This run uses the ASAP7 PDK with modified .lib files. The gates' delay, capacitance and power values were changed, so the results differ from those of the original ASAP7. The other PDK files (.lef, .gds, wire RC) are unchanged.

### src/rtl/datapath_mc_if.sv
// Controller-to-datapath bus for datapath_mc: operand/immediate inputs, load/select/op
// controls, the multiply handshake and the result/status outputs.
interface datapath_mc_if #(
  parameter int DATA_WIDTH = 16,
  parameter int NUM_REGS   = 8,
  parameter int PC_WIDTH   = 8
);
  localparam int REG_AW = $clog2(NUM_REGS);

  logic [DATA_WIDTH-1:0] mdata;
  logic [DATA_WIDTH-1:0] sximm8;
  logic [DATA_WIDTH-1:0] sximm5;
  logic [PC_WIDTH-1:0]   PC;
  logic [REG_AW-1:0]     writenum;
  logic [REG_AW-1:0]     readnum;
  logic                  write;
  logic                  loada;
  logic                  loadb;
  logic                  loadc;
  logic                  loads;
  logic                  asel;
  logic                  bsel;
  logic [1:0]            vsel;
  logic [1:0]            shift;
  logic [2:0]            ALUop;
  logic                  start;
  logic                  busy;
  logic                  done;
  logic [DATA_WIDTH-1:0] datapath_out;
  logic                  Z_out;
  logic                  N_out;
  logic                  V_out;
  logic                  C_out;

  modport master (
    output mdata, sximm8, sximm5, PC, writenum, readnum,
    output write, loada, loadb, loadc, loads, asel, bsel, vsel, shift, ALUop, start,
    input  busy, done, datapath_out, Z_out, N_out, V_out, C_out
  );

  modport slave (
    input  mdata, sximm8, sximm5, PC, writenum, readnum,
    input  write, loada, loadb, loadc, loads, asel, bsel, vsel, shift, ALUop, start,
    output busy, done, datapath_out, Z_out, N_out, V_out, C_out
  );
endinterface

### src/rtl/datapath_mc.sv
// Multi-cycle RISC datapath: register file, A/B/C registers, 2-bit shifter, 8-op ALU
// with carry flag, and an iterative shift-add multiplier behind a start/busy/done handshake.
module datapath_mc #(
  parameter int DATA_WIDTH = 16,
  parameter int NUM_REGS   = 8,
  parameter int PC_WIDTH   = 8
) (
  input logic          clk,
  input logic          reset,
  datapath_mc_if.slave bus
);
  localparam int CW = $clog2(DATA_WIDTH + 1);
  localparam int M  = DATA_WIDTH - 1;

  typedef enum logic [1:0] {IDLE, RUN, DONE} mul_state_t;
  typedef enum logic [2:0] {
    OP_ADD = 3'b000, OP_SUB = 3'b001, OP_AND = 3'b010, OP_NOTB = 3'b011,
    OP_OR  = 3'b100, OP_XOR = 3'b101, OP_MUL = 3'b110, OP_RSV  = 3'b111
  } alu_op_t;

  mul_state_t state, state_next;

  logic [DATA_WIDTH-1:0]   regs [NUM_REGS];
  logic [DATA_WIDTH-1:0]   a_reg, b_reg, c_reg;
  logic                    z_reg, n_reg, v_reg, c_flag_reg;
  logic [DATA_WIDTH-1:0]   rd_data, wb_data, b_shift, ain, bin, alu_res;
  logic [DATA_WIDTH:0]     ext;
  logic                    alu_z, alu_n, alu_v, alu_c;
  logic [2*DATA_WIDTH-1:0] mcand, acc;
  logic [DATA_WIDTH-1:0]   mplier;
  logic [CW-1:0]           count;
  logic                    mul_start, busy_i;

  assign rd_data = regs[bus.readnum];

  always_comb begin
    wb_data = c_reg;
    case (bus.vsel)
      2'b00: wb_data = c_reg;
      2'b01: wb_data = DATA_WIDTH'(bus.PC);
      2'b10: wb_data = bus.sximm8;
      2'b11: wb_data = bus.mdata;
      default: wb_data = c_reg;
    endcase
  end

  always_comb begin
    b_shift = b_reg;
    case (bus.shift)
      2'b00: b_shift = b_reg;
      2'b01: b_shift = {b_reg[M-1:0], 1'b0};
      2'b10: b_shift = {1'b0, b_reg[M:1]};
      2'b11: b_shift = {b_reg[M], b_reg[M:1]};
      default: b_shift = b_reg;
    endcase
  end

  assign ain = bus.asel ? '0 : a_reg;
  assign bin = bus.bsel ? bus.sximm5 : b_shift;

  // SUB is A + ~B + 1, so the carry-out is the not-borrow flag directly.
  always_comb begin
    ext     = '0;
    alu_res = '0;
    alu_v   = 1'b0;
    alu_c   = 1'b0;
    case (alu_op_t'(bus.ALUop))
      OP_ADD: begin
        ext     = {1'b0, ain} + {1'b0, bin};
        alu_res = ext[M:0];
        alu_c   = ext[DATA_WIDTH];
        alu_v   = (ain[M] == bin[M]) && (alu_res[M] != ain[M]);
      end
      OP_SUB: begin
        ext     = {1'b0, ain} + {1'b0, ~bin} + (DATA_WIDTH+1)'(1);
        alu_res = ext[M:0];
        alu_c   = ext[DATA_WIDTH];
        alu_v   = (ain[M] != bin[M]) && (alu_res[M] != ain[M]);
      end
      OP_AND:  alu_res = ain & bin;
      OP_NOTB: alu_res = ~bin;
      OP_OR:   alu_res = ain | bin;
      OP_XOR:  alu_res = ain ^ bin;
      default: alu_res = '0;
    endcase
    alu_z = (alu_res == '0);
    alu_n = alu_res[M];
  end

  assign mul_start = (state == IDLE) && bus.start && (bus.ALUop == OP_MUL);

  always_ff @(posedge clk) begin
    if (reset) state <= IDLE;
    else       state <= state_next;
  end

  always_comb begin
    state_next = state;
    busy_i     = 1'b0;
    bus.done   = 1'b0;
    case (state)
      IDLE: if (mul_start) state_next = RUN;
      RUN: begin
        busy_i = 1'b1;
        if (count == CW'(1)) state_next = DONE;
      end
      DONE: begin
        busy_i     = 1'b1;
        bus.done   = 1'b1;
        state_next = IDLE;
      end
      default: state_next = IDLE;
    endcase
  end

  assign bus.busy = busy_i;

  always_ff @(posedge clk) begin
    if (reset) begin
      mcand  <= '0;
      acc    <= '0;
      mplier <= '0;
      count  <= '0;
    end else if (mul_start) begin
      mcand  <= {{DATA_WIDTH{1'b0}}, ain};
      mplier <= bin;
      acc    <= '0;
      count  <= CW'(DATA_WIDTH);
    end else if (state == RUN) begin
      if (mplier[0]) acc <= acc + mcand;
      mcand  <= mcand << 1;
      mplier <= mplier >> 1;
      count  <= count - CW'(1);
    end
  end

  always_ff @(posedge clk) begin
    if (reset) begin
      for (int unsigned i = 0; i < NUM_REGS; i++) regs[i] <= '0;
      a_reg      <= '0;
      b_reg      <= '0;
      c_reg      <= '0;
      z_reg      <= 1'b0;
      n_reg      <= 1'b0;
      v_reg      <= 1'b0;
      c_flag_reg <= 1'b0;
    end else begin
      if (bus.write) regs[bus.writenum] <= wb_data;
      if (bus.loada) a_reg <= rd_data;
      if (bus.loadb) b_reg <= rd_data;
      // The multiplier owns C/status on its final cycle; loadc/loads are locked out while busy.
      if (state == DONE) begin
        c_reg      <= acc[M:0];
        z_reg      <= (acc[M:0] == '0);
        n_reg      <= acc[M];
        v_reg      <= |acc[2*DATA_WIDTH-1:DATA_WIDTH];
        c_flag_reg <= 1'b0;
      end else if (!busy_i) begin
        if (bus.loadc) c_reg <= alu_res;
        if (bus.loads) begin
          z_reg      <= alu_z;
          n_reg      <= alu_n;
          v_reg      <= alu_v;
          c_flag_reg <= alu_c;
        end
      end
    end
  end

  assign bus.datapath_out = c_reg;
  assign bus.Z_out        = z_reg;
  assign bus.N_out        = n_reg;
  assign bus.V_out        = v_reg;
  assign bus.C_out        = c_flag_reg;
endmodule

### src/flat_wrapper.sv
// flat-port wrapper written by rule: the top's interface ports become plain ports
module datapath_mc_flat 
#(
  parameter int DATA_WIDTH = 16,
  parameter int NUM_REGS   = 8,
  parameter int PC_WIDTH   = 8
)
  (clk, reset, bus_mdata, bus_sximm8, bus_sximm5, bus_PC, bus_writenum, bus_readnum, bus_write, bus_loada, bus_loadb, bus_loadc, bus_loads, bus_asel, bus_bsel, bus_vsel, bus_shift, bus_ALUop, bus_start, bus_busy, bus_done, bus_datapath_out, bus_Z_out, bus_N_out, bus_V_out, bus_C_out);
  datapath_mc_if #(.DATA_WIDTH(DATA_WIDTH), .NUM_REGS(NUM_REGS), .PC_WIDTH(PC_WIDTH)) bus_i ();
  input logic clk;
  input logic reset;
  input wire logic [$bits(bus_i.mdata)-1:0] bus_mdata;
  input wire logic [$bits(bus_i.sximm8)-1:0] bus_sximm8;
  input wire logic [$bits(bus_i.sximm5)-1:0] bus_sximm5;
  input wire logic [$bits(bus_i.PC)-1:0] bus_PC;
  input wire logic [$bits(bus_i.writenum)-1:0] bus_writenum;
  input wire logic [$bits(bus_i.readnum)-1:0] bus_readnum;
  input wire logic [$bits(bus_i.write)-1:0] bus_write;
  input wire logic [$bits(bus_i.loada)-1:0] bus_loada;
  input wire logic [$bits(bus_i.loadb)-1:0] bus_loadb;
  input wire logic [$bits(bus_i.loadc)-1:0] bus_loadc;
  input wire logic [$bits(bus_i.loads)-1:0] bus_loads;
  input wire logic [$bits(bus_i.asel)-1:0] bus_asel;
  input wire logic [$bits(bus_i.bsel)-1:0] bus_bsel;
  input wire logic [$bits(bus_i.vsel)-1:0] bus_vsel;
  input wire logic [$bits(bus_i.shift)-1:0] bus_shift;
  input wire logic [$bits(bus_i.ALUop)-1:0] bus_ALUop;
  input wire logic [$bits(bus_i.start)-1:0] bus_start;
  output wire logic [$bits(bus_i.busy)-1:0] bus_busy;
  output wire logic [$bits(bus_i.done)-1:0] bus_done;
  output wire logic [$bits(bus_i.datapath_out)-1:0] bus_datapath_out;
  output wire logic [$bits(bus_i.Z_out)-1:0] bus_Z_out;
  output wire logic [$bits(bus_i.N_out)-1:0] bus_N_out;
  output wire logic [$bits(bus_i.V_out)-1:0] bus_V_out;
  output wire logic [$bits(bus_i.C_out)-1:0] bus_C_out;
  assign bus_i.mdata = bus_mdata;
  assign bus_i.sximm8 = bus_sximm8;
  assign bus_i.sximm5 = bus_sximm5;
  assign bus_i.PC = bus_PC;
  assign bus_i.writenum = bus_writenum;
  assign bus_i.readnum = bus_readnum;
  assign bus_i.write = bus_write;
  assign bus_i.loada = bus_loada;
  assign bus_i.loadb = bus_loadb;
  assign bus_i.loadc = bus_loadc;
  assign bus_i.loads = bus_loads;
  assign bus_i.asel = bus_asel;
  assign bus_i.bsel = bus_bsel;
  assign bus_i.vsel = bus_vsel;
  assign bus_i.shift = bus_shift;
  assign bus_i.ALUop = bus_ALUop;
  assign bus_i.start = bus_start;
  assign bus_busy = bus_i.busy;
  assign bus_done = bus_i.done;
  assign bus_datapath_out = bus_i.datapath_out;
  assign bus_Z_out = bus_i.Z_out;
  assign bus_N_out = bus_i.N_out;
  assign bus_V_out = bus_i.V_out;
  assign bus_C_out = bus_i.C_out;
  datapath_mc #(.DATA_WIDTH(DATA_WIDTH), .NUM_REGS(NUM_REGS), .PC_WIDTH(PC_WIDTH)) u_core (.clk(clk), .reset(reset), .bus(bus_i));
endmodule
### config.mk
export PLATFORM = asap7
export DESIGN_NAME = datapath_mc_flat
export DESIGN_NICKNAME = d
export VERILOG_FILES = /design/src/rtl/datapath_mc_if.sv /design/src/rtl/datapath_mc.sv /design/src/flat_wrapper.sv
export SDC_FILE = /design/constraint.sdc
export NUM_CORES = 1
export LEC_CHECK = 0
export BUFFER_PORTS_ARGS = -buffer_cell BUFx2_ASAP7_75t_R
export CAP_MARGIN = 0
export CORE_UTILIZATION = 40
export CORNER = TC
export CTS_CLUSTER_DIAMETER = 8
export CTS_CLUSTER_SIZE = 40
export DETAILED_ROUTE_END_ITERATION = 16
export RECOVER_POWER = 25
export SLEW_MARGIN = 40
export SYNTH_ARGS = -nofsm -noshare
export SYNTH_HDL_FRONTEND = slang
export SYNTH_SLANG_ARGS = --single-unit
export TC_NLDM_LIB_FILES = /design/modified/asap7sc7p5t_AO_RVT_TT_nldm_211120.lib /design/modified/asap7sc7p5t_INVBUF_RVT_TT_nldm_220122.lib /design/modified/asap7sc7p5t_OA_RVT_TT_nldm_211120.lib /design/modified/asap7sc7p5t_SIMPLE_RVT_TT_nldm_211120.lib /design/modified/asap7sc7p5t_SEQ_RVT_TT_nldm_220123.lib
### constraint.sdc
# times in ps, capacitances in fF
create_clock -name clk -period 1105 [get_ports clk]
set_clock_uncertainty 15 [all_clocks]
set_input_delay 55.25 -clock clk [delete_from_list [all_inputs] [get_ports clk]]
set_output_delay 55.25 -clock clk [all_outputs]
set_load 5 [all_outputs]
### asap7_excerpts/config.mk
# Excerpt of asap7/config.mk
# A value set with ?= is a default, which the design's own settings replace.
export DONT_USE_CELLS          = *x1p*_ASAP7* *xp*_ASAP7*
export DONT_USE_CELLS          += SDF* ICG*
export IO_PLACER_H             ?= M4
export IO_PLACER_V             ?= M5
export MIN_ROUTING_LAYER       ?= M2
export MIN_CLK_ROUTING_LAYER   ?= M4
export MAX_ROUTING_LAYER       ?= M7
### asap7_excerpts/tech.lef
# Excerpt of asap7/lef/asap7_tech_1x_201209.lef
LAYER M2
  TYPE ROUTING ;
  DIRECTION HORIZONTAL ;
  WIDTH 0.018 ;
  PITCH 0.045 0.036 ;
END M2
LAYER M3
  TYPE ROUTING ;
  DIRECTION VERTICAL ;
  PITCH 0.036 ;
  WIDTH 0.018 ;
END M3
LAYER M4
  TYPE ROUTING ;
  DIRECTION HORIZONTAL ;
  PITCH 0.048 ;
  WIDTH 0.024 ;
END M4
LAYER M5
  TYPE ROUTING ;
  DIRECTION VERTICAL ;
  PITCH 0.048 ;
  WIDTH 0.024 ;
END M5
LAYER M6
  TYPE ROUTING ;
  DIRECTION HORIZONTAL ;
  PITCH 0.064 ;
  WIDTH 0.032 ;
END M6
LAYER M7
  TYPE ROUTING ;
  DIRECTION VERTICAL ;
  PITCH 0.064 ;
  WIDTH 0.032 ;
  TYPE ROUTING ;
  DIRECTION VERTICAL ;
END M7
# Excerpt of asap7/lef/asap7sc7p5t_28_R_1x_220121a.lef
SITE asap7sc7p5t
  CLASS CORE ;
  SIZE 0.054 BY 0.270 ;
END asap7sc7p5t
### asap7_excerpts/setRC.tcl
# Excerpt of asap7/setRC.tcl
# kohm/um and fF/um, for estimates until the routed wires are extracted.
set_layer_rc -layer M2 -resistance 4.62311E-02 -capacitance 1.84542E-01
set_layer_rc -layer M3 -resistance 3.63251E-02 -capacitance 1.53955E-01
set_layer_rc -layer M4 -resistance 2.03083E-02 -capacitance 1.89434E-01
set_layer_rc -layer M5 -resistance 1.93005E-02 -capacitance 1.71593E-01
set_layer_rc -layer M6 -resistance 1.18619E-02 -capacitance 1.76146E-01
set_layer_rc -layer M7 -resistance 1.25311E-02 -capacitance 1.47030E-01
set_wire_rc -signal -resistance 3.23151E-02 -capacitance 1.73323E-01
set_wire_rc -clock -resistance 5.13971E-02 -capacitance 1.44549E-01
### asap7_excerpts/modified/cells.lib
/* Modified .lib (not the original ASAP7 values) */
/* Excerpt of the modified library that the flow read. It holds, for a selection of cell families,
   the type with the most instances after synthesis of run 1. Some cells of the worst setup path
   after layout of run 1 are included. Delay tables are given for some arcs of that path, cut to the
   rows and columns near its slews and loads. Of an arc's conditions, only those that set its delay
   on the path are kept. The other tables are samples, cut to their first index points. All files
   have the units and conditions of the first. Other cells, attributes and tables are omitted. */
/* /design/modified/asap7sc7p5t_AO_RVT_TT_nldm_211120.lib (modified) */
library (asap7sc7p5t_AO_RVT_TT_nldm_211120) {
  delay_model : table_lookup;
  capacitive_load_unit (1,ff);
  leakage_power_unit : "1pW";
  time_unit : "1ps";
  voltage_unit : "1V";
  nom_voltage : 0.7;
  lu_table_template (delay_template_7x7_x1) {
    variable_1 : input_net_transition;
    variable_2 : total_output_net_capacitance;
  }
  power_lut_template (power_template_7x7_x1) {
    variable_1 : input_transition_time;
    variable_2 : total_output_net_capacitance;
  }
  cell (AO21x1_ASAP7_75t_R) {
    area : 0.08748;
    leakage_power () {
      value : 185.639;
    }
    pin (Y) {
      direction : output;
      function : "(A1 * A2) + (B)";
      internal_power () {
        related_pin : "B";
        when : "(!A1 * !A2)";
        rise_power (power_template_7x7_x1) {
          index_1 ("5, 10, 20");
          index_2 ("0.72, 1.44");
          values ( \
            "0.102083, 0.106177", \
            "0.0978811, 0.101744", \
            "0.0937644, 0.0970203" \
          );
        }
      }
    }
    pin (A1) {
      direction : input;
      capacitance : 0.739513;
    }
    pin (A2) {
      direction : input;
      capacitance : 0.758127;
    }
    pin (B) {
      direction : input;
      capacitance : 0.75908;
    }
  }
  cell (AO32x2_ASAP7_75t_R) {
    area : 0.13122;
    pin (Y) {
      direction : output;
      function : "(A1 * A2 * A3) + (B1 * B2)";
      timing () {
        related_pin : "A1";
        timing_sense : positive_unate;
        timing_type : combinational;
        when : "(A2 * A3 * B1 * !B2)";
        cell_rise (delay_template_7x7_x1) {
          index_1 ("20, 40");
          index_2 ("1.44, 2.88");
          values ( \
            "36.6675, 41.5719", \
            "43.4139, 48.3168" \
          );
        }
      }
    }
    pin (A1) {
      direction : input;
      capacitance : 0.676171;
    }
    pin (A2) {
      direction : input;
      capacitance : 0.554152;
    }
    pin (A3) {
      direction : input;
      capacitance : 0.617113;
    }
    pin (B1) {
      direction : input;
      capacitance : 0.591137;
    }
    pin (B2) {
      direction : input;
      capacitance : 0.533788;
    }
  }
}
/* /design/modified/asap7sc7p5t_INVBUF_RVT_TT_nldm_220122.lib (modified) */
library (asap7sc7p5t_INVBUF_RVT_TT_nldm_211120) {
  lu_table_template (delay_template_7x7_x1) {
    variable_1 : input_net_transition;
    variable_2 : total_output_net_capacitance;
  }
  cell (BUFx2_ASAP7_75t_R) {
    area : 0.0729;
    leakage_power () {
      value : 113.234;
    }
    pin (Y) {
      direction : output;
      function : "A";
      timing () {
        related_pin : "A";
        timing_sense : positive_unate;
        timing_type : combinational;
        cell_rise (delay_template_7x7_x1) {
          index_1 ("5, 10, 20");
          index_2 ("1.44, 2.88, 5.76");
          values ( \
            "19.3672, 23.159, 29.9919", \
            "21.4002, 25.1123, 32.0704", \
            "25.0947, 28.8319, 35.6347" \
          );
        }
      }
    }
    pin (A) {
      direction : input;
      capacitance : 0.667849;
    }
  }
  cell (INVx1_ASAP7_75t_R) {
    area : 0.04374;
    leakage_power () {
      value : 78.7846;
    }
    pin (Y) {
      direction : output;
      function : "!A";
      timing () {
        related_pin : "A";
        timing_sense : negative_unate;
        timing_type : combinational;
        cell_rise (delay_template_7x7_x1) {
          index_1 ("10, 20, 40, 80");
          index_2 ("1.44, 2.88, 5.76, 11.52, 23.04");
          values ( \
            "10.8028, 16.101, 26.7263, 47.8406, 89.9998", \
            "14.1998, 19.6831, 30.1855, 51.1889, 93.4706", \
            "19.2497, 26.2596, 37.1646, 58.1371, 100.252", \
            "26.1547, 36.0289, 50.5172, 72.4965, 114.418" \
          );
        }
      }
    }
    pin (A) {
      direction : input;
      capacitance : 0.700519;
    }
  }
}
/* /design/modified/asap7sc7p5t_OA_RVT_TT_nldm_211120.lib (modified) */
library (asap7sc7p5t_OA_RVT_TT_nldm_211120) {
  lu_table_template (delay_template_7x7_x1) {
    variable_1 : input_net_transition;
    variable_2 : total_output_net_capacitance;
  }
  power_lut_template (power_template_7x7_x1) {
    variable_1 : input_transition_time;
    variable_2 : total_output_net_capacitance;
  }
  cell (OA21x2_ASAP7_75t_R) {
    area : 0.10206;
    leakage_power () {
      value : 177.822;
    }
    pin (Y) {
      direction : output;
      function : "(A1 * B) + (A2 * B)";
      internal_power () {
        related_pin : "B";
        when : "(!A1 * A2)";
        rise_power (power_template_7x7_x1) {
          index_1 ("5, 10");
          index_2 ("1.44, 2.88, 5.76");
          values ( \
            "0.142455, 0.149339, 0.156323", \
            "0.139418, 0.146094, 0.153257" \
          );
        }
      }
    }
    pin (A1) {
      direction : input;
      capacitance : 0.554684;
    }
    pin (A2) {
      direction : input;
      capacitance : 0.584891;
    }
    pin (B) {
      direction : input;
      capacitance : 0.572654;
    }
  }
  cell (OA31x2_ASAP7_75t_R) {
    area : 0.2187;
    pin (Y) {
      direction : output;
      function : "(A1 * B1) + (A2 * B1) + (A3 * B1)";
      timing () {
        related_pin : "B1";
        timing_sense : positive_unate;
        timing_type : combinational;
        when : "(A1 * !A2 * !A3)";
        cell_rise (delay_template_7x7_x1) {
          index_1 ("20, 40");
          index_2 ("1.44, 2.88, 5.76");
          values ( \
            "43.9779, 49.5681, 58.9567", \
            "50.3829, 55.9989, 65.3554" \
          );
        }
      }
    }
    pin (A1) {
      direction : input;
      capacitance : 0.881756;
    }
    pin (A2) {
      direction : input;
      capacitance : 0.886317;
    }
    pin (A3) {
      direction : input;
      capacitance : 1.06364;
    }
    pin (B1) {
      direction : input;
      capacitance : 0.5018;
    }
  }
}
/* /design/modified/asap7sc7p5t_SIMPLE_RVT_TT_nldm_211120.lib (modified) */
library (asap7sc7p5t_SIMPLE_RVT_TT_nldm_211120) {
  lu_table_template (delay_template_7x7_x1) {
    variable_1 : input_net_transition;
    variable_2 : total_output_net_capacitance;
  }
  cell (AND2x2_ASAP7_75t_R) {
    area : 0.08748;
    leakage_power () {
      value : 131.812;
    }
    pin (Y) {
      direction : output;
      function : "(A * B)";
    }
    pin (A) {
      direction : input;
      capacitance : 0.608991;
    }
    pin (B) {
      direction : input;
      capacitance : 0.663166;
    }
  }
  cell (AND4x1_ASAP7_75t_R) {
    area : 0.10206;
    pin (Y) {
      direction : output;
      function : "(A * B * C * D)";
      timing () {
        related_pin : "C";
        timing_sense : positive_unate;
        timing_type : combinational;
        cell_rise (delay_template_7x7_x1) {
          index_1 ("10, 20, 40");
          index_2 ("0.72, 1.44");
          values ( \
            "48.5399, 55.2199", \
            "51.4764, 58.1524", \
            "56.8571, 63.5958" \
          );
        }
      }
    }
    pin (A) {
      direction : input;
      capacitance : 0.749221;
    }
    pin (B) {
      direction : input;
      capacitance : 0.696176;
    }
    pin (C) {
      direction : input;
      capacitance : 0.692123;
    }
    pin (D) {
      direction : input;
      capacitance : 0.715402;
    }
  }
  cell (FAx1_ASAP7_75t_R) {
    area : 0.20412;
    pin (CON) {
      direction : output;
      function : "(!A * !B) + (!A * !CI) + (!B * !CI)";
      timing () {
        related_pin : "B";
        timing_sense : negative_unate;
        timing_type : combinational;
        when : "(A * !CI)";
        cell_fall (delay_template_7x7_x1) {
          index_1 ("40, 80, 160");
          index_2 ("0.72, 1.44, 2.88");
          values ( \
            "26.4041, 31.3623, 40.0286", \
            "34.3704, 41.0257, 52.2179", \
            "44.5347, 53.5444, 68.6507" \
          );
        }
      }
    }
    pin (SN) {
      direction : output;
      function : "(A * B * !CI) + (A * !B * CI) + (!A * B * CI) + (!A * !B * !CI)";
    }
    pin (A) {
      direction : input;
      capacitance : 2.26543;
    }
    pin (B) {
      direction : input;
      capacitance : 2.47592;
    }
    pin (CI) {
      direction : input;
      capacitance : 1.85313;
    }
  }
  cell (MAJx2_ASAP7_75t_R) {
    area : 0.13122;
    leakage_power () {
      value : 145.514;
    }
    pin (Y) {
      direction : output;
      function : "(A * B) + (A * C) + (B * C)";
    }
    pin (A) {
      direction : input;
      capacitance : 0.741046;
    }
    pin (B) {
      direction : input;
      capacitance : 1.39836;
    }
    pin (C) {
      direction : input;
      capacitance : 1.18917;
    }
  }
  cell (NAND2x1_ASAP7_75t_R) {
    area : 0.08748;
    leakage_power () {
      value : 67.5143;
    }
    pin (Y) {
      direction : output;
      function : "(!A) + (!B)";
    }
    pin (A) {
      direction : input;
      capacitance : 0.980281;
    }
    pin (B) {
      direction : input;
      capacitance : 0.980428;
    }
  }
  cell (NAND3x1_ASAP7_75t_R) {
    area : 0.16038;
    pin (Y) {
      direction : output;
      function : "(!A) + (!B) + (!C)";
      timing () {
        related_pin : "A";
        timing_sense : negative_unate;
        timing_type : combinational;
        cell_rise (delay_template_7x7_x1) {
          index_1 ("40, 80, 160");
          index_2 ("0.72, 1.44");
          values ( \
            "29.3472, 36.106", \
            "39.835, 49.0703", \
            "55.6739, 68.0864" \
          );
        }
      }
    }
    pin (A) {
      direction : input;
      capacitance : 1.28064;
    }
    pin (B) {
      direction : input;
      capacitance : 1.24773;
    }
    pin (C) {
      direction : input;
      capacitance : 1.19592;
    }
  }
  cell (NOR2x1_ASAP7_75t_R) {
    area : 0.08748;
    leakage_power () {
      value : 106.682;
    }
    pin (Y) {
      direction : output;
      function : "(!A * !B)";
      timing () {
        related_pin : "A";
        timing_sense : negative_unate;
        timing_type : combinational;
        cell_rise (delay_template_7x7_x1) {
          index_1 ("5, 10, 20");
          index_2 ("0.72, 1.44, 2.88");
          values ( \
            "13.4844, 17.5607, 25.5911", \
            "15.669, 19.7775, 27.8496", \
            "19.1375, 23.7092, 31.8246" \
          );
        }
      }
    }
    pin (A) {
      direction : input;
      capacitance : 1.01137;
    }
    pin (B) {
      direction : input;
      capacitance : 1.02735;
    }
  }
  cell (OR3x1_ASAP7_75t_R) {
    area : 0.08748;
    leakage_power () {
      value : 101.75;
    }
    pin (Y) {
      direction : output;
      function : "(A) + (B) + (C)";
      timing () {
        related_pin : "A";
        timing_sense : positive_unate;
        timing_type : combinational;
        cell_rise (delay_template_7x7_x1) {
          index_1 ("5, 10");
          index_2 ("0.72, 1.44");
          values ( \
            "19.1588, 23.5656", \
            "21.5718, 25.9703" \
          );
        }
      }
    }
    pin (A) {
      direction : input;
      capacitance : 0.715726;
    }
    pin (B) {
      direction : input;
      capacitance : 0.669205;
    }
    pin (C) {
      direction : input;
      capacitance : 0.669551;
    }
  }
  cell (XNOR2x2_ASAP7_75t_R) {
    area : 0.16038;
    leakage_power () {
      value : 264.921;
    }
    pin (Y) {
      direction : output;
      function : "(A * B) + (!A * !B)";
      timing () {
        related_pin : "A";
        timing_sense : positive_unate;
        timing_type : combinational;
        when : "B";
        cell_rise (delay_template_7x7_x1) {
          index_1 ("5, 10, 20");
          index_2 ("1.44, 2.88");
          values ( \
            "22.3441, 26.115", \
            "23.5222, 27.2926", \
            "25.8161, 29.574" \
          );
        }
      }
    }
    pin (A) {
      direction : input;
      capacitance : 0.972655;
    }
    pin (B) {
      direction : input;
      capacitance : 0.940348;
    }
  }
}
/* /design/modified/asap7sc7p5t_SEQ_RVT_TT_nldm_220123.lib (modified) */
library (asap7sc7p5t_SEQ_RVT_TT_nldm_220123) {
  lu_table_template (delay_template_7x7) {
    variable_1 : input_net_transition;
    variable_2 : total_output_net_capacitance;
  }
  power_lut_template (passive_power_template_7x1) {
    variable_1 : input_transition_time;
  }
  cell (DFFHQNx1_ASAP7_75t_R) {
    area : 0.2916;
    leakage_power () {
      value : 264.198;
    }
    pin (QN) {
      direction : output;
      function : "IQN";
      timing () {
        related_pin : "CLK";
        timing_sense : non_unate;
        timing_type : rising_edge;
        cell_fall (delay_template_7x7) {
          index_1 ("20, 40");
          index_2 ("1.44, 2.88, 5.76, 11.52");
          values ( \
            "63.9853, 73.5474, 87.8417, 111.57", \
            "70.4592, 80.0194, 94.3161, 118.062" \
          );
        }
      }
    }
    pin (CLK) {
      direction : input;
      capacitance : 0.531704;
      internal_power () {
        when : "(!D * !QN)";
        fall_power (passive_power_template_7x1) {
          index_1 ("5, 10, 20");
          values ( \
            "0.573837, 0.570405, 0.564506" \
          );
        }
      }
    }
    pin (D) {
      direction : input;
      capacitance : 0.625881;
    }
    ff (IQN,IQNN) {
      clocked_on : "CLK";
      next_state : "!D";
    }
  }
}
# results with the modified .lib
# The excerpt's cells in the synthesized netlist of run 1
[synth_cell_usage] cell_type="DFFHQNx1" count=267 total_area_um2=77.857
[synth_cell_usage] cell_type="AO21x1" count=250 total_area_um2=21.870
[synth_cell_usage] cell_type="INVx1" count=226 total_area_um2=9.885
[synth_cell_usage] cell_type="AND2x2" count=178 total_area_um2=15.571
[synth_cell_usage] cell_type="BUFx2" count=161 total_area_um2=11.737
[synth_cell_usage] cell_type="OA21x2" count=154 total_area_um2=15.717
[synth_cell_usage] cell_type="OR3x1" count=129 total_area_um2=11.285
[synth_cell_usage] cell_type="NAND2x1" count=116 total_area_um2=10.148
[synth_cell_usage] cell_type="NOR2x1" count=68 total_area_um2=5.949
[synth_cell_usage] cell_type="MAJx2" count=60 total_area_um2=7.873
[synth_cell_usage] cell_type="XNOR2x2" count=57 total_area_um2=9.142
[synth_cell_usage] cell_type="AND4x1" count=22 total_area_um2=2.245
[synth_cell_usage] cell_type="OA31x2" count=8 total_area_um2=1.750
[synth_cell_usage] cell_type="FAx1" count=5 total_area_um2=1.021
[synth_cell_usage] cell_type="NAND3x1" count=4 total_area_um2=0.642
[synth_cell_usage] cell_type="AO32x2" count=1 total_area_um2=0.131
[synth_cell_usage] cell_type="other types (26)" count=526 total_area_um2=62.679
[synth_cell_usage] cell_type="total" count=2232 total_area_um2=265.502

# Worst setup path after layout of run 1, arc by arc
# Extracted parasitics: loads include the wires, and delays are computed at the effective capacitance, not at the whole load.
[layout_path_start] path_type="reg2reg" launch_clock_arrival_ps=120.3
[layout_arcs] cell_type="DFFHQNx1" arc="CLK->QN" edge_in_out="rise->fall" wire_delay_in_ps=0.0 input_transition_ps=21.9 load_cap_fF=3.80 cell_delay_ps=78.5
[layout_arcs] cell_type="AND2x2" arc="A->Y" edge_in_out="fall->fall" wire_delay_in_ps=0.6 input_transition_ps=48.6 load_cap_fF=0.88 cell_delay_ps=53.0
[layout_arcs] cell_type="AO21x1" arc="B->Y" edge_in_out="fall->fall" wire_delay_in_ps=0.1 input_transition_ps=19.4 load_cap_fF=0.57 cell_delay_ps=27.4
[layout_arcs] cell_type="OA21x2" arc="A1->Y" edge_in_out="fall->fall" wire_delay_in_ps=0.0 input_transition_ps=11.3 load_cap_fF=4.18 cell_delay_ps=43.3
[layout_arcs] cell_type="INVx1" arc="A->Y" edge_in_out="fall->rise" wire_delay_in_ps=1.1 input_transition_ps=30.5 load_cap_fF=10.07 cell_delay_ps=49.3
[layout_arcs] cell_type="FAx1" arc="B->CON" edge_in_out="rise->fall" wire_delay_in_ps=0.5 input_transition_ps=88.8 load_cap_fF=0.93 cell_delay_ps=37.5
[layout_arcs] cell_type="INVx1" arc="A->Y" edge_in_out="fall->rise" wire_delay_in_ps=0.1 input_transition_ps=40.7 load_cap_fF=2.59 cell_delay_ps=24.9
[layout_arcs] cell_type="OA31x2" arc="B1->Y" edge_in_out="rise->rise" wire_delay_in_ps=0.2 input_transition_ps=30.0 load_cap_fF=1.33 cell_delay_ps=46.7
[layout_arcs] cell_type="OA31x2" arc="A3->Y" edge_in_out="rise->rise" wire_delay_in_ps=0.1 input_transition_ps=18.2 load_cap_fF=3.10 cell_delay_ps=46.1
[layout_arcs] cell_type="OA31x2" arc="A3->Y" edge_in_out="rise->rise" wire_delay_in_ps=0.3 input_transition_ps=29.1 load_cap_fF=3.06 cell_delay_ps=50.4
[layout_arcs] cell_type="OAI21x1" arc="A2->Y" edge_in_out="rise->fall" wire_delay_in_ps=0.2 input_transition_ps=28.8 load_cap_fF=7.05 cell_delay_ps=43.9
[layout_arcs] cell_type="NAND3x1" arc="A->Y" edge_in_out="fall->rise" wire_delay_in_ps=0.8 input_transition_ps=72.3 load_cap_fF=0.48 cell_delay_ps=34.9
[layout_arcs] cell_type="OA211x2" arc="B->Y" edge_in_out="rise->rise" wire_delay_in_ps=0.0 input_transition_ps=35.2 load_cap_fF=0.62 cell_delay_ps=44.2
[layout_arcs] cell_type="OA211x2" arc="B->Y" edge_in_out="rise->rise" wire_delay_in_ps=0.1 input_transition_ps=15.2 load_cap_fF=1.62 cell_delay_ps=41.5
[layout_arcs] cell_type="AND5x1" arc="A->Y" edge_in_out="rise->rise" wire_delay_in_ps=0.1 input_transition_ps=21.0 load_cap_fF=0.82 cell_delay_ps=62.1
[layout_arcs] cell_type="AND4x1" arc="C->Y" edge_in_out="rise->rise" wire_delay_in_ps=0.1 input_transition_ps=28.3 load_cap_fF=0.78 cell_delay_ps=54.3
[layout_arcs] cell_type="AO32x2" arc="A1->Y" edge_in_out="rise->rise" wire_delay_in_ps=0.1 input_transition_ps=24.7 load_cap_fF=0.69 cell_delay_ps=35.7
[layout_path_end] t_arrival_ps=898.5 required_time_ps=1183.8 path_slack_ps=285.2

# results with the modified .lib
==> results of run 1 <==
worst max path at each step:
| stage | from | cells past startpoint | slack (ps) | endpoint |
|---|---|---|---|---|
| final | u_core.b_reg[0] | 16 | 285 | u_core.bus.Z_out |
| after global routing | u_core.b_reg[0] | 16 | 260 | u_core.bus.Z_out |
| after CTS | u_core.b_reg[0] | 16 | 285 | u_core.bus.Z_out |
| after detailed placement | bus_bsel | 16 | 184 | u_core.bus.Z_out |
| after global placement | bus_bsel | 16 | 192 | u_core.bus.Z_out |
| after floorplan | bus_bsel | 18 | 272 | u_core.bus.Z_out |
Yosys cell counts (9+ instances only):
master      n
AND2x2    178
AND3x1     76
AND4x1     22
AO21x1    250
AO221x1    32
AO22x1      9
AO32x1     12
AOI211x1   13
AOI21x1    40
BUFx2     161
DFFHQNx1  267
INVx1     226
MAJx2      60
NAND2x1   116
NOR2x1     68
OA211x2   119
OA21x2    154
OAI21x1    65
OR2x2      71
OR3x1     129
XNOR2x2    57
XOR2x2     31
per-stage QoR:
stage,instance area (um2),utilization [%],total power [mW],hold WS [ps]
after floorplan,266,-,0.454,48.6
after global routing,283,43.0,0.773,2.46
after detailed placement,270,40.9,0.479,50.9
after global placement,270,40.9,0.478,50.9
final,283,43.0,0.753,8.39
after CTS,283,42.9,0.756,2.98
timing repair:
item | CTS | global route
hold endpoints to repair | 37 | 0
setup buffers | 0 | 0
hold buffers | 9 | 0
layer usage:
layer / up-vias / track usage [%] / part of all wire, %
M1: 7679 / - / -
M2: 11200 / 25.0 / 40
M3: 1088 / 21.1 / 48
M4: 138 / 2.33 / 9.2
M5: 0 / 1.86 / 2.6
M6: 0 / 0 / 0
M7: - / 0 / 0
final cells by class:
| cell class | instances | area (um2) | share of cell area (%) |
|---|---|---|---|
| Clock buffer | 27 | 7.83 | 2.76 |
| Clock inverter | 19 | 4.29 | 1.51 |
| Tap cell | 238 | 6.94 | 2.45 |
| Inverter | 226 | 9.94 | 3.51 |
| Sequential cell | 267 | 77.9 | 27.5 |
| Multi-Input combinational cell | 1573 | 165 | 58.4 |
| Timing Repair Buffer | 140 | 11.0 | 3.88 |
power breakdown:
group	switching, mW	leakage (nW)	internal (mW)	total, mW
combinational	0.0961	213	0.0643	0.161
clock	0.167	16.2	0.116	0.283
sequential	0.00961	67.9	0.300	0.309
total	0.273	297	0.480	0.753
worst max-delay path, stage by stage (launching register included):
cell and delay (ps):
DFFHQNx1 79, AND2x2 53, AO21x1 27, OA21x2 43, INVx1 49, FAx1 38
INVx1 25, OA31x2 47, OA31x2 46, OA31x2 50, OAI21x1 44, NAND3x1 35
OA211x2 44, OA211x2 42, AND5x1 62, AND4x1 54, AO32x2 36
cell families after synthesis:
family | count (synthesis) | synth area share (%)
AND/OR/NAND/NOR | 686 | 23.2
buffers and inverters | 392 | 8.37
adder cells (fa/ha/maj) | 65 | 3.35
flip-flops | 267 | 29.3
XOR/XNOR | 88 | 5.32
AO/OA/AOI/OAI | 734 | 30.5
==> reports/qor.yml, run 1 <==
leakagePower_nw: 297
clkLatencyLatePin_ps: 121
maxCapViolations: 0
setup_slack_ps: 285
num_vias: 20100
reg_top3: "u_core.regs (128), u_core.acc (32), u_core.mcand (32)"
synth_nets: 2316
wl_per_cell_um: 2.74
synth.cell_area_um2: 266
grt_first_pass_wirelength_um: 10100
mostFrequentLayoutCells: "267 x DFFHQNx1, 250 x AO21x1, 223 x INVx1"
numPortBuffers: 100
cp_max_fo: 7
core-area_um2: 659
reg2reg_depth: 16
largest_register_ffs: 128
synthArstFlopShare_pct: 0
initial_utilization_pct: 40.3
route.m3.wl_um: 3300
arrival_ps: 899
h-tree-depth: 1
min_to: "u_core.bus.C_out"
layout.nets: 2317
timing.final.crit_period_ps: 820
drt_first_iter_violations: 519
dieArea_um2: 771
instances_no_fill: 2490
grt_max_degree: 80
yosysTopAreaCell: "DFFHQNx1"
outcome: "complete, but fails checks"
cts_resized: 0
period_share_pct: 74.2
first_global_vias: 17900
synth_top_area_share_pct: 29.3
clock-sinks: 267
critPathCaptureType: "flip-flop"
finalSetupTns_ps: 0
startpoint_type: "flip-flop"
cts_made_buffers: 25
num_antenna_cells: 0
ys_seq_area_share_pct: 29.3
crit_type: "reg2reg"
avgSynthCellArea_um2: 0.119
grt_overflow: 0
synth_flop_cell: "DFFHQNx1"
layout_commonest_cell: "DFFHQNx1"
avgViaCountPerCell: 8.08
num-fill-cells: 3243
fp.dieH_um: 27.8
wl_um: 6840
rows: 95
min_from: "bus_loads"
worstHoldPathCells: 4
grt_usage_pct: 10.4
synth.distinct_cells: 42
clock_path_buffers: 3
synth_warnings: 1
gp_congestion: 0.620
placed_cells: 2430
io_pins: 101
die-width_um: 27.8
path_clk_slew_ps: 22
setup-violations-final: 0
relSlewSlack_pct: -35.7
hpwlAfterDp_um: 4880
timing.rr.start: "u_core.b_reg[0]"
worst_hold_path_type: "in2reg"
dr.pass1.iters: 5
drtAntennaViolNets: 0
r2r_setup_slack_ps: 285
root_buffer: "BUFx8"
cts_tree: "done"
postSynthCellCount: 2232
ir_drop_mv: 1.40
violations: "max-slew violations"
largest-register: "u_core.regs"
tightest_slew_ps: 434
reg2reg_to: "u_core.bus.Z_out"
power_density_nw_per_um2: 2660
slew_viol_final: 80
wl_m4_um: 627
wl_m2_um: 2730
grt_setup_unrepaired: "no"
drive_above_1_share_pct: 39.5
synth_area_leaders: "DFFHQNx1 29%, AO21x1 8.2%, OA21x2 5.9%, AND2x2 5.9%, OA211x2 5.2%"
hold_violations: 0
dpl_worst_slack_ps: 184
fmax_mhz: 1220
synthToLayoutAreaGrowth_pct: 6.68
cp.required_ps: 1184
drcViolationCount: 0
synth_seq_cells: 267
No activity file was read; power rests on OpenSTA's default activity.
==> run 2, diff against run 1 <==
clock period = 740 ps   (was 1105 ps; I/O delays follow)
# results with the modified .lib
==> run 2 against run 1 <==
  * The flow now finishes without violations
  * Register-to-register slack got worse by 280 ps
  * Sequential share of layout area fell by 1.1 points
  * Core utilization is 1.7 points higher
  * Count of clock-buffer cells in the layout rose by 4
  * Cell area up 4.0%
  * Final cell count grew 4.3%
  * Flip-flop and latch count unchanged
  * Worst hold slack got worse by 6.0 ps
  * Clock power increased by 60%
==> reports/qor.yml, run 2 (synthesis gave the netlist of run 1 again) <==
worst_hold_path_type: "in2reg"
arrival_ps: 823  # -75 ps
largest_register_ffs: 128  # unchanged
reg_top3: "u_core.regs (128), u_core.acc (32), u_core.mcand (32)"
path_clk_slew_ps: 18  # -4 ps
wl_um: 6940  # +1.5%
power_density_nw_per_um2: 3980  # +50%
mostFrequentLayoutCells: "267 x DFFHQNx1, 249 x AO21x1, 223 x INVx1"
first_global_vias: 18400  # +2.9%
tightest_slew_ps: 210  # -224 ps
fp.dieH_um: 27.8  # unchanged
grt_overflow: 0  # unchanged
clock_path_buffers: 3  # unchanged
drt_first_iter_violations: 509  # -1.9%
crit_type: "reg2reg"
numPortBuffers: 100  # unchanged
layout_commonest_cell: "DFFHQNx1"
die-width_um: 27.8  # unchanged
grt_first_pass_wirelength_um: 10300  # +1.8%
fmax_mhz: 1370  # +12%
netSwitchingFraction_pct: 35.9  # -0.33 points
crit_buf_inv: 3  # +1
num_antenna_cells: 0  # unchanged
timing.final.crit_period_ps: 732  # -87.6 ps
num_vias: 20700  # +2.9%
startpoint_type: "flip-flop"
outcome: "finished clean"
period_share_pct: 98.9  # +25 points
gp_congestion: 0.604  # -2.5%
largest-register: "u_core.regs"
drtAntennaViolNets: 0  # unchanged
p_int_uw: 752  # +57%
relSlewSlack_pct: 34.4  # +70 points
cp.required_ps: 831  # -353 ps
slew_viol_final: 0  # -100%
setup-violations-final: 0  # unchanged
path_cells: "AND2x4, AO21x1, OA21x2, INVx3, FAx1, INVx1, OA31x2, OA31x2, OA31x2, OAI21x1, BUFx3, NAND3x1, OA211x2, OA211x2, AND5x1, AND4x1, AO32x2"
root_buffer: "BUFx8"
cp_common_cell: "OA31x2"
drcViolationCount: 0  # unchanged
critPathCaptureType: "flip-flop"
hpwlAfterDp_um: 5040  # +3.2%
p_switching_uw: 420  # +54%
clkLatencyLatePin_ps: 130  # +8 ps
wl_m4_um: 590  # -5.9%
setup_slack_ps: 7.79  # -277 ps
num-fill-cells: 3277  # +1.0%
cts_tree: "done"
synthToLayoutAreaGrowth_pct: 11.0
power_frac_comb_pct: 21.8  # +0.5 points
pwr-share-seq_pct: 39.4  # -1.7 points
cts_made_buffers: 28  # +12%
fin_util_pct: 44.7  # +1.7 points
maxCapViolations: 0  # unchanged
grt_setup_unrepaired: "yes"
wl_m2_um: 2770  # +1.4%
slowest_stage: "DFFHQNx1"
slowest_delay_ps: 75  # -3 ps
route.m3.wl_um: 3420  # +3.7%
avgViaCountPerCell: 7.97  # -1.3%
total_power_mw: 1.17  # +56%
h-tree-depth: 1  # unchanged
rows: 95  # unchanged
io_pins: 101  # unchanged
dieArea_um2: 771  # unchanged
hold_violations: 0  # unchanged
regArea_um2: 77.9  # unchanged
leakagePower_nw: 310  # +4.6%
pwr-share-clk_pct: 38.7  # +1.1 points
wl_per_cell_um: 2.67  # -2.6%
dpl_worst_slack_ps: -12.4  # -197 ps
dr.pass1.iters: 4  # -1
ir_drop_mv: 2.79  # +99%
multiInputGateArea_um2: 166  # +0.19%
clock-sinks: 267  # unchanged
core-area_um2: 659  # unchanged
drive_above_1_share_pct: 42.4  # +3.0 points
grt_usage_pct: 10.5  # +0.17 points
critPathTopFamily: "compound AO/OA/AOI/OAI gates"
cp_max_fo: 4  # -3
grt_max_degree: 73  # -8.8%
layout.nets: 2422  # +4.5%
initial_utilization_pct: 40.3  # unchanged
-- run 2: worst paths after layout --
kind                                  startpoint                  to  slack, ps  depth (start not counted)
worst max register to register   u_core.b_reg[0]    u_core.bus.Z_out          8                         17
worst max-delay path             u_core.b_reg[0]    u_core.bus.Z_out          8                         17
worst min register to register  u_core.mplier[9]    u_core.mplier[9]         53                          1
worst min-delay path                       reset  u_core.regs[2][15]          2                          4
-- run 2: what timing repair did --
action / in CTS / in global routing
hold endpoints to repair: 99 / 0
hold buffers: 27 / 0
endpoints found under the setup margin: 0 / 3
gates resized for setup: 0 / 2
setup buffers: 0 / 3
-- run 2: per-layer routing --
metal	part of all wire (%)	up-vias	track usage, %
M4	8.5	141	2.03
M7	0	-	0
M5	2.3	2	1.71
M6	0	0	0
M2	40	11600	25.1
M1	-	7891	-
M3	49	1108	22.0
-- run 2: per-stage QoR --
step	hold slack, ps	cells	TNS (ps)	instance area [um2]
floorplan	48.6	2232	-3.58	267
global placement	51.1	2507	-23.8	277
detailed placement	51.8	2510	-26.9	278
CTS	2.07	2588	0	293
global route	2.89	2597	-18.5	295
finish	2.41	2597	0	295
-- run 2: cell type report --
class                      count  share of cell area [%]
clock inverter                20                    1.57
tap                          238                    2.36
clock buffer                  31                    3.06
sequential                   267                    26.4
inverter                     226                    3.38
multi-input combinational   1573                    56.3
timing repair buffer         242                    6.95
-- run 2: power by group through the flow --
stage	sequential, mW	combinational [mW]	clock [mW]
6_report	0.463	0.256	0.454
5_1_grt	0.463	0.266	0.473
4_1_cts	0.463	0.253	0.458
3_5_place_dp	0.478	0.250	0
3_3_place_gp	0.478	0.249	0
2_1_floorplan	0.475	0.204	0
-- run 2: tightest hold or removal path, stage by stage --
cell	delay [ps]
BUFx2	15
BUFx5	56
OAI21x1	25
OA21x2	25
==> run 3, diff against run 2 <==
==> constraint.sdc (replaced) <==
# times in ps, capacitances in fF
create_clock -name clk -period 870 [get_ports clk]
set_clock_uncertainty 15 [all_clocks]
set_input_delay 174 -clock clk [delete_from_list [all_inputs] [get_ports clk]]
set_output_delay 174 -clock clk [all_outputs]
set_load 5 [all_outputs]
# results with the modified .lib
==> run 3 against run 2 <==
  * Via count decreased by 1.6%
  * The run now ends with max-slew violations unresolved
  * Register-to-register slack improved by 88 ps
  * Global-route usage decreased by 0.16 points
  * Critical path type unchanged
  * Critical path depth decreased by 1
  * Sequential share of layout area increased by 0.26 points
  * Combinational power decreased by 15%
==> reports/qor.yml, run 3 (synthesis gave the netlist of run 1 again) <==
outcome: "complete, but fails checks"
violations: "max-slew violations"
fp.dieH_um: 27.8  # unchanged
slew_viol_final: 26  # +26
reg_top3: "u_core.regs (128), u_core.acc (32), u_core.mcand (32)"
power_density_nw_per_um2: 3320  # -17%
total_power_uw: 968  # -17%
setup_slack_ps: 95.7  # +87.9 ps
critPathCaptureType: "flip-flop"
cp.required_ps: 951  # +120 ps
worst_hold_path_type: "reg2reg"
path_clk_slew_ps: 21  # +3 ps
layout.nets: 2395  # -1.1%
crit_buf_inv: 2  # -1
avgViaCountPerCell: 7.93  # -0.48%
grt_overflow: 0  # unchanged
clock_path_buffers: 3  # unchanged
crit_type: "reg2reg"
critPathTopFamily: "compound AO/OA/AOI/OAI gates"
maxCapViolations: 0  # unchanged
grt_first_pass_wirelength_um: 10100  # -1.5%
timing.final.crit_period_ps: 774  # +42.1 ps
synthToLayoutAreaGrowth_pct: 9.86
dieArea_um2: 771  # unchanged
die-width_um: 27.8  # unchanged
cts_made_buffers: 25  # -11%
gp_congestion: 0.616  # +2.0%
num-fill-cells: 3179  # -3.0%
grt_usage_pct: 10.4  # -0.16 points
wl_per_cell_um: 2.66  # -0.43%
io_pins: 101  # unchanged
dr.pass1.iters: 4  # unchanged
drt_first_iter_violations: 421  # -17%
cts_tree: "done"
startpoint_type: "flip-flop"
arrival_ps: 855  # +32 ps
slowest_stage: "DFFHQNx1"
first_global_vias: 18300  # -0.61%
cts_hold_buf: 0  # -100%
mostFrequentLayoutCells: "267 x DFFHQNx1, 249 x AO21x1, 223 x INVx1"
relSlewSlack_pct: -1.31  # -36 points
rows: 95  # unchanged
grt_max_degree: 92  # +26%
cts_setup_buffers: 0  # unchanged
largest-register: "u_core.regs"
clock-sinks: 267  # unchanged
wl_um: 6830  # -1.6%
core-area_um2: 659  # unchanged
slowest_delay_ps: 91  # +15 ps
cts_resized: 0  # unchanged
initial_utilization_pct: 40.3  # unchanged
cp_max_fo: 4  # unchanged
root_buffer: "BUFx8"
instances_no_fill: 2567  # -1.2%
finalSetupTns_ps: 0  # unchanged
largest_register_ffs: 128  # unchanged
h-tree-depth: 1  # unchanged
tightest_slew_ps: 324  # +114 ps
cp_common_cell: "OA31x2"
fin_hold_ws_ps: 50.8  # +48.4 ps
placed_cells: 2516  # +0.24%
grt_setup_unrepaired: "no"
layout_commonest_cell: "DFFHQNx1"
drive_above_1_share_pct: 41.7  # -0.74 points
num_vias: 20400  # -1.6%
dpl_worst_slack_ps: -12.4  # +0.0444 ps
ir_drop_mv: 2.11  # -24%
num_antenna_cells: 0  # unchanged
path_cells: "AND2x4, AO21x1, OA21x2, INVx3, FAx1, INVx1, OA31x2, OA31x2, OA31x2, OAI22x1, OA21x2, AOI211x1, AND4x1, AND5x1, AND4x1, AO32x2"
hold_violations: 0  # unchanged
hpwlAfterDp_um: 5000  # -0.68%
fmax_mhz: 1290  # -5.4%
leakagePower_nw: 307  # -1.2%
numPortBuffers: 100  # unchanged
drtAntennaViolNets: 0  # unchanged
drcViolationCount: 0  # unchanged
period_share_pct: 89.0  # -9.9 points
clkLatencyLatePin_ps: 125  # -5 ps
setup-violations-final: 0  # unchanged
[run 3: area by class of cell]
cell class,count,area (um2),area share (%)
clock buffer,30,8.18,2.80
clock inverter,15,4.05,1.39
inverter,226,9.96,3.41
sequential,267,77.9,26.7
multi-input combinational,1573,166,56.9
timing repair buffer,218,18.8,6.43
tap,238,6.94,2.38
[run 3: stage by stage]
step,area (um2),utilization [%]
2_1_floorplan,267,-
3_3_place_gp,278,42.2
3_5_place_dp,278,42.2
4_1_cts,290,44.0
5_1_grt,292,44.2
6_report,292,44.2
[run 3: worst paths after layout]
path	from	end	slack, ps	cells past startpoint
min	u_core.mplier[9]	u_core.mplier[9]	51	1
max	u_core.b_reg[0]	u_core.bus.Z_out	96	16
min reg2reg	u_core.mplier[9]	u_core.mplier[9]	51	1
max reg2reg	u_core.b_reg[0]	u_core.bus.Z_out	96	16
[run 3: power by group]
part	internal [mW]	switching (mW)	total [mW]	leakage [nW]
registers	0.381	0.0126	0.394	67.9
logic	0.0906	0.127	0.218	223
clock network	0.151	0.206	0.357	15.9
[run 3: per-layer routing]
layer	vias to the layer above	wire, um	GRT usage, %	part of all wire (%)
M1	7833	-	-	-
M2	11300	2730	24.8	40
M3	1101	3400	22.0	50
M4	137	548	1.68	8.0
M5	0	154	1.62	2.3
M6	0	0	0	0
M7	-	0	0	0
[run 3: worst reg2reg max path, stage delays in order, from the launching register on]
cell and delay (ps):
DFFHQNx1 91, AND2x4 60, AO21x1 26, OA21x2 42, INVx3 20, FAx1 23, INVx1 19, OA31x2 43
OA31x2 45, OA31x2 53, OAI22x1 22, OA21x2 44, AOI211x1 25, AND4x1 61, AND5x1 71, AND4x1 54
AO32x2 34
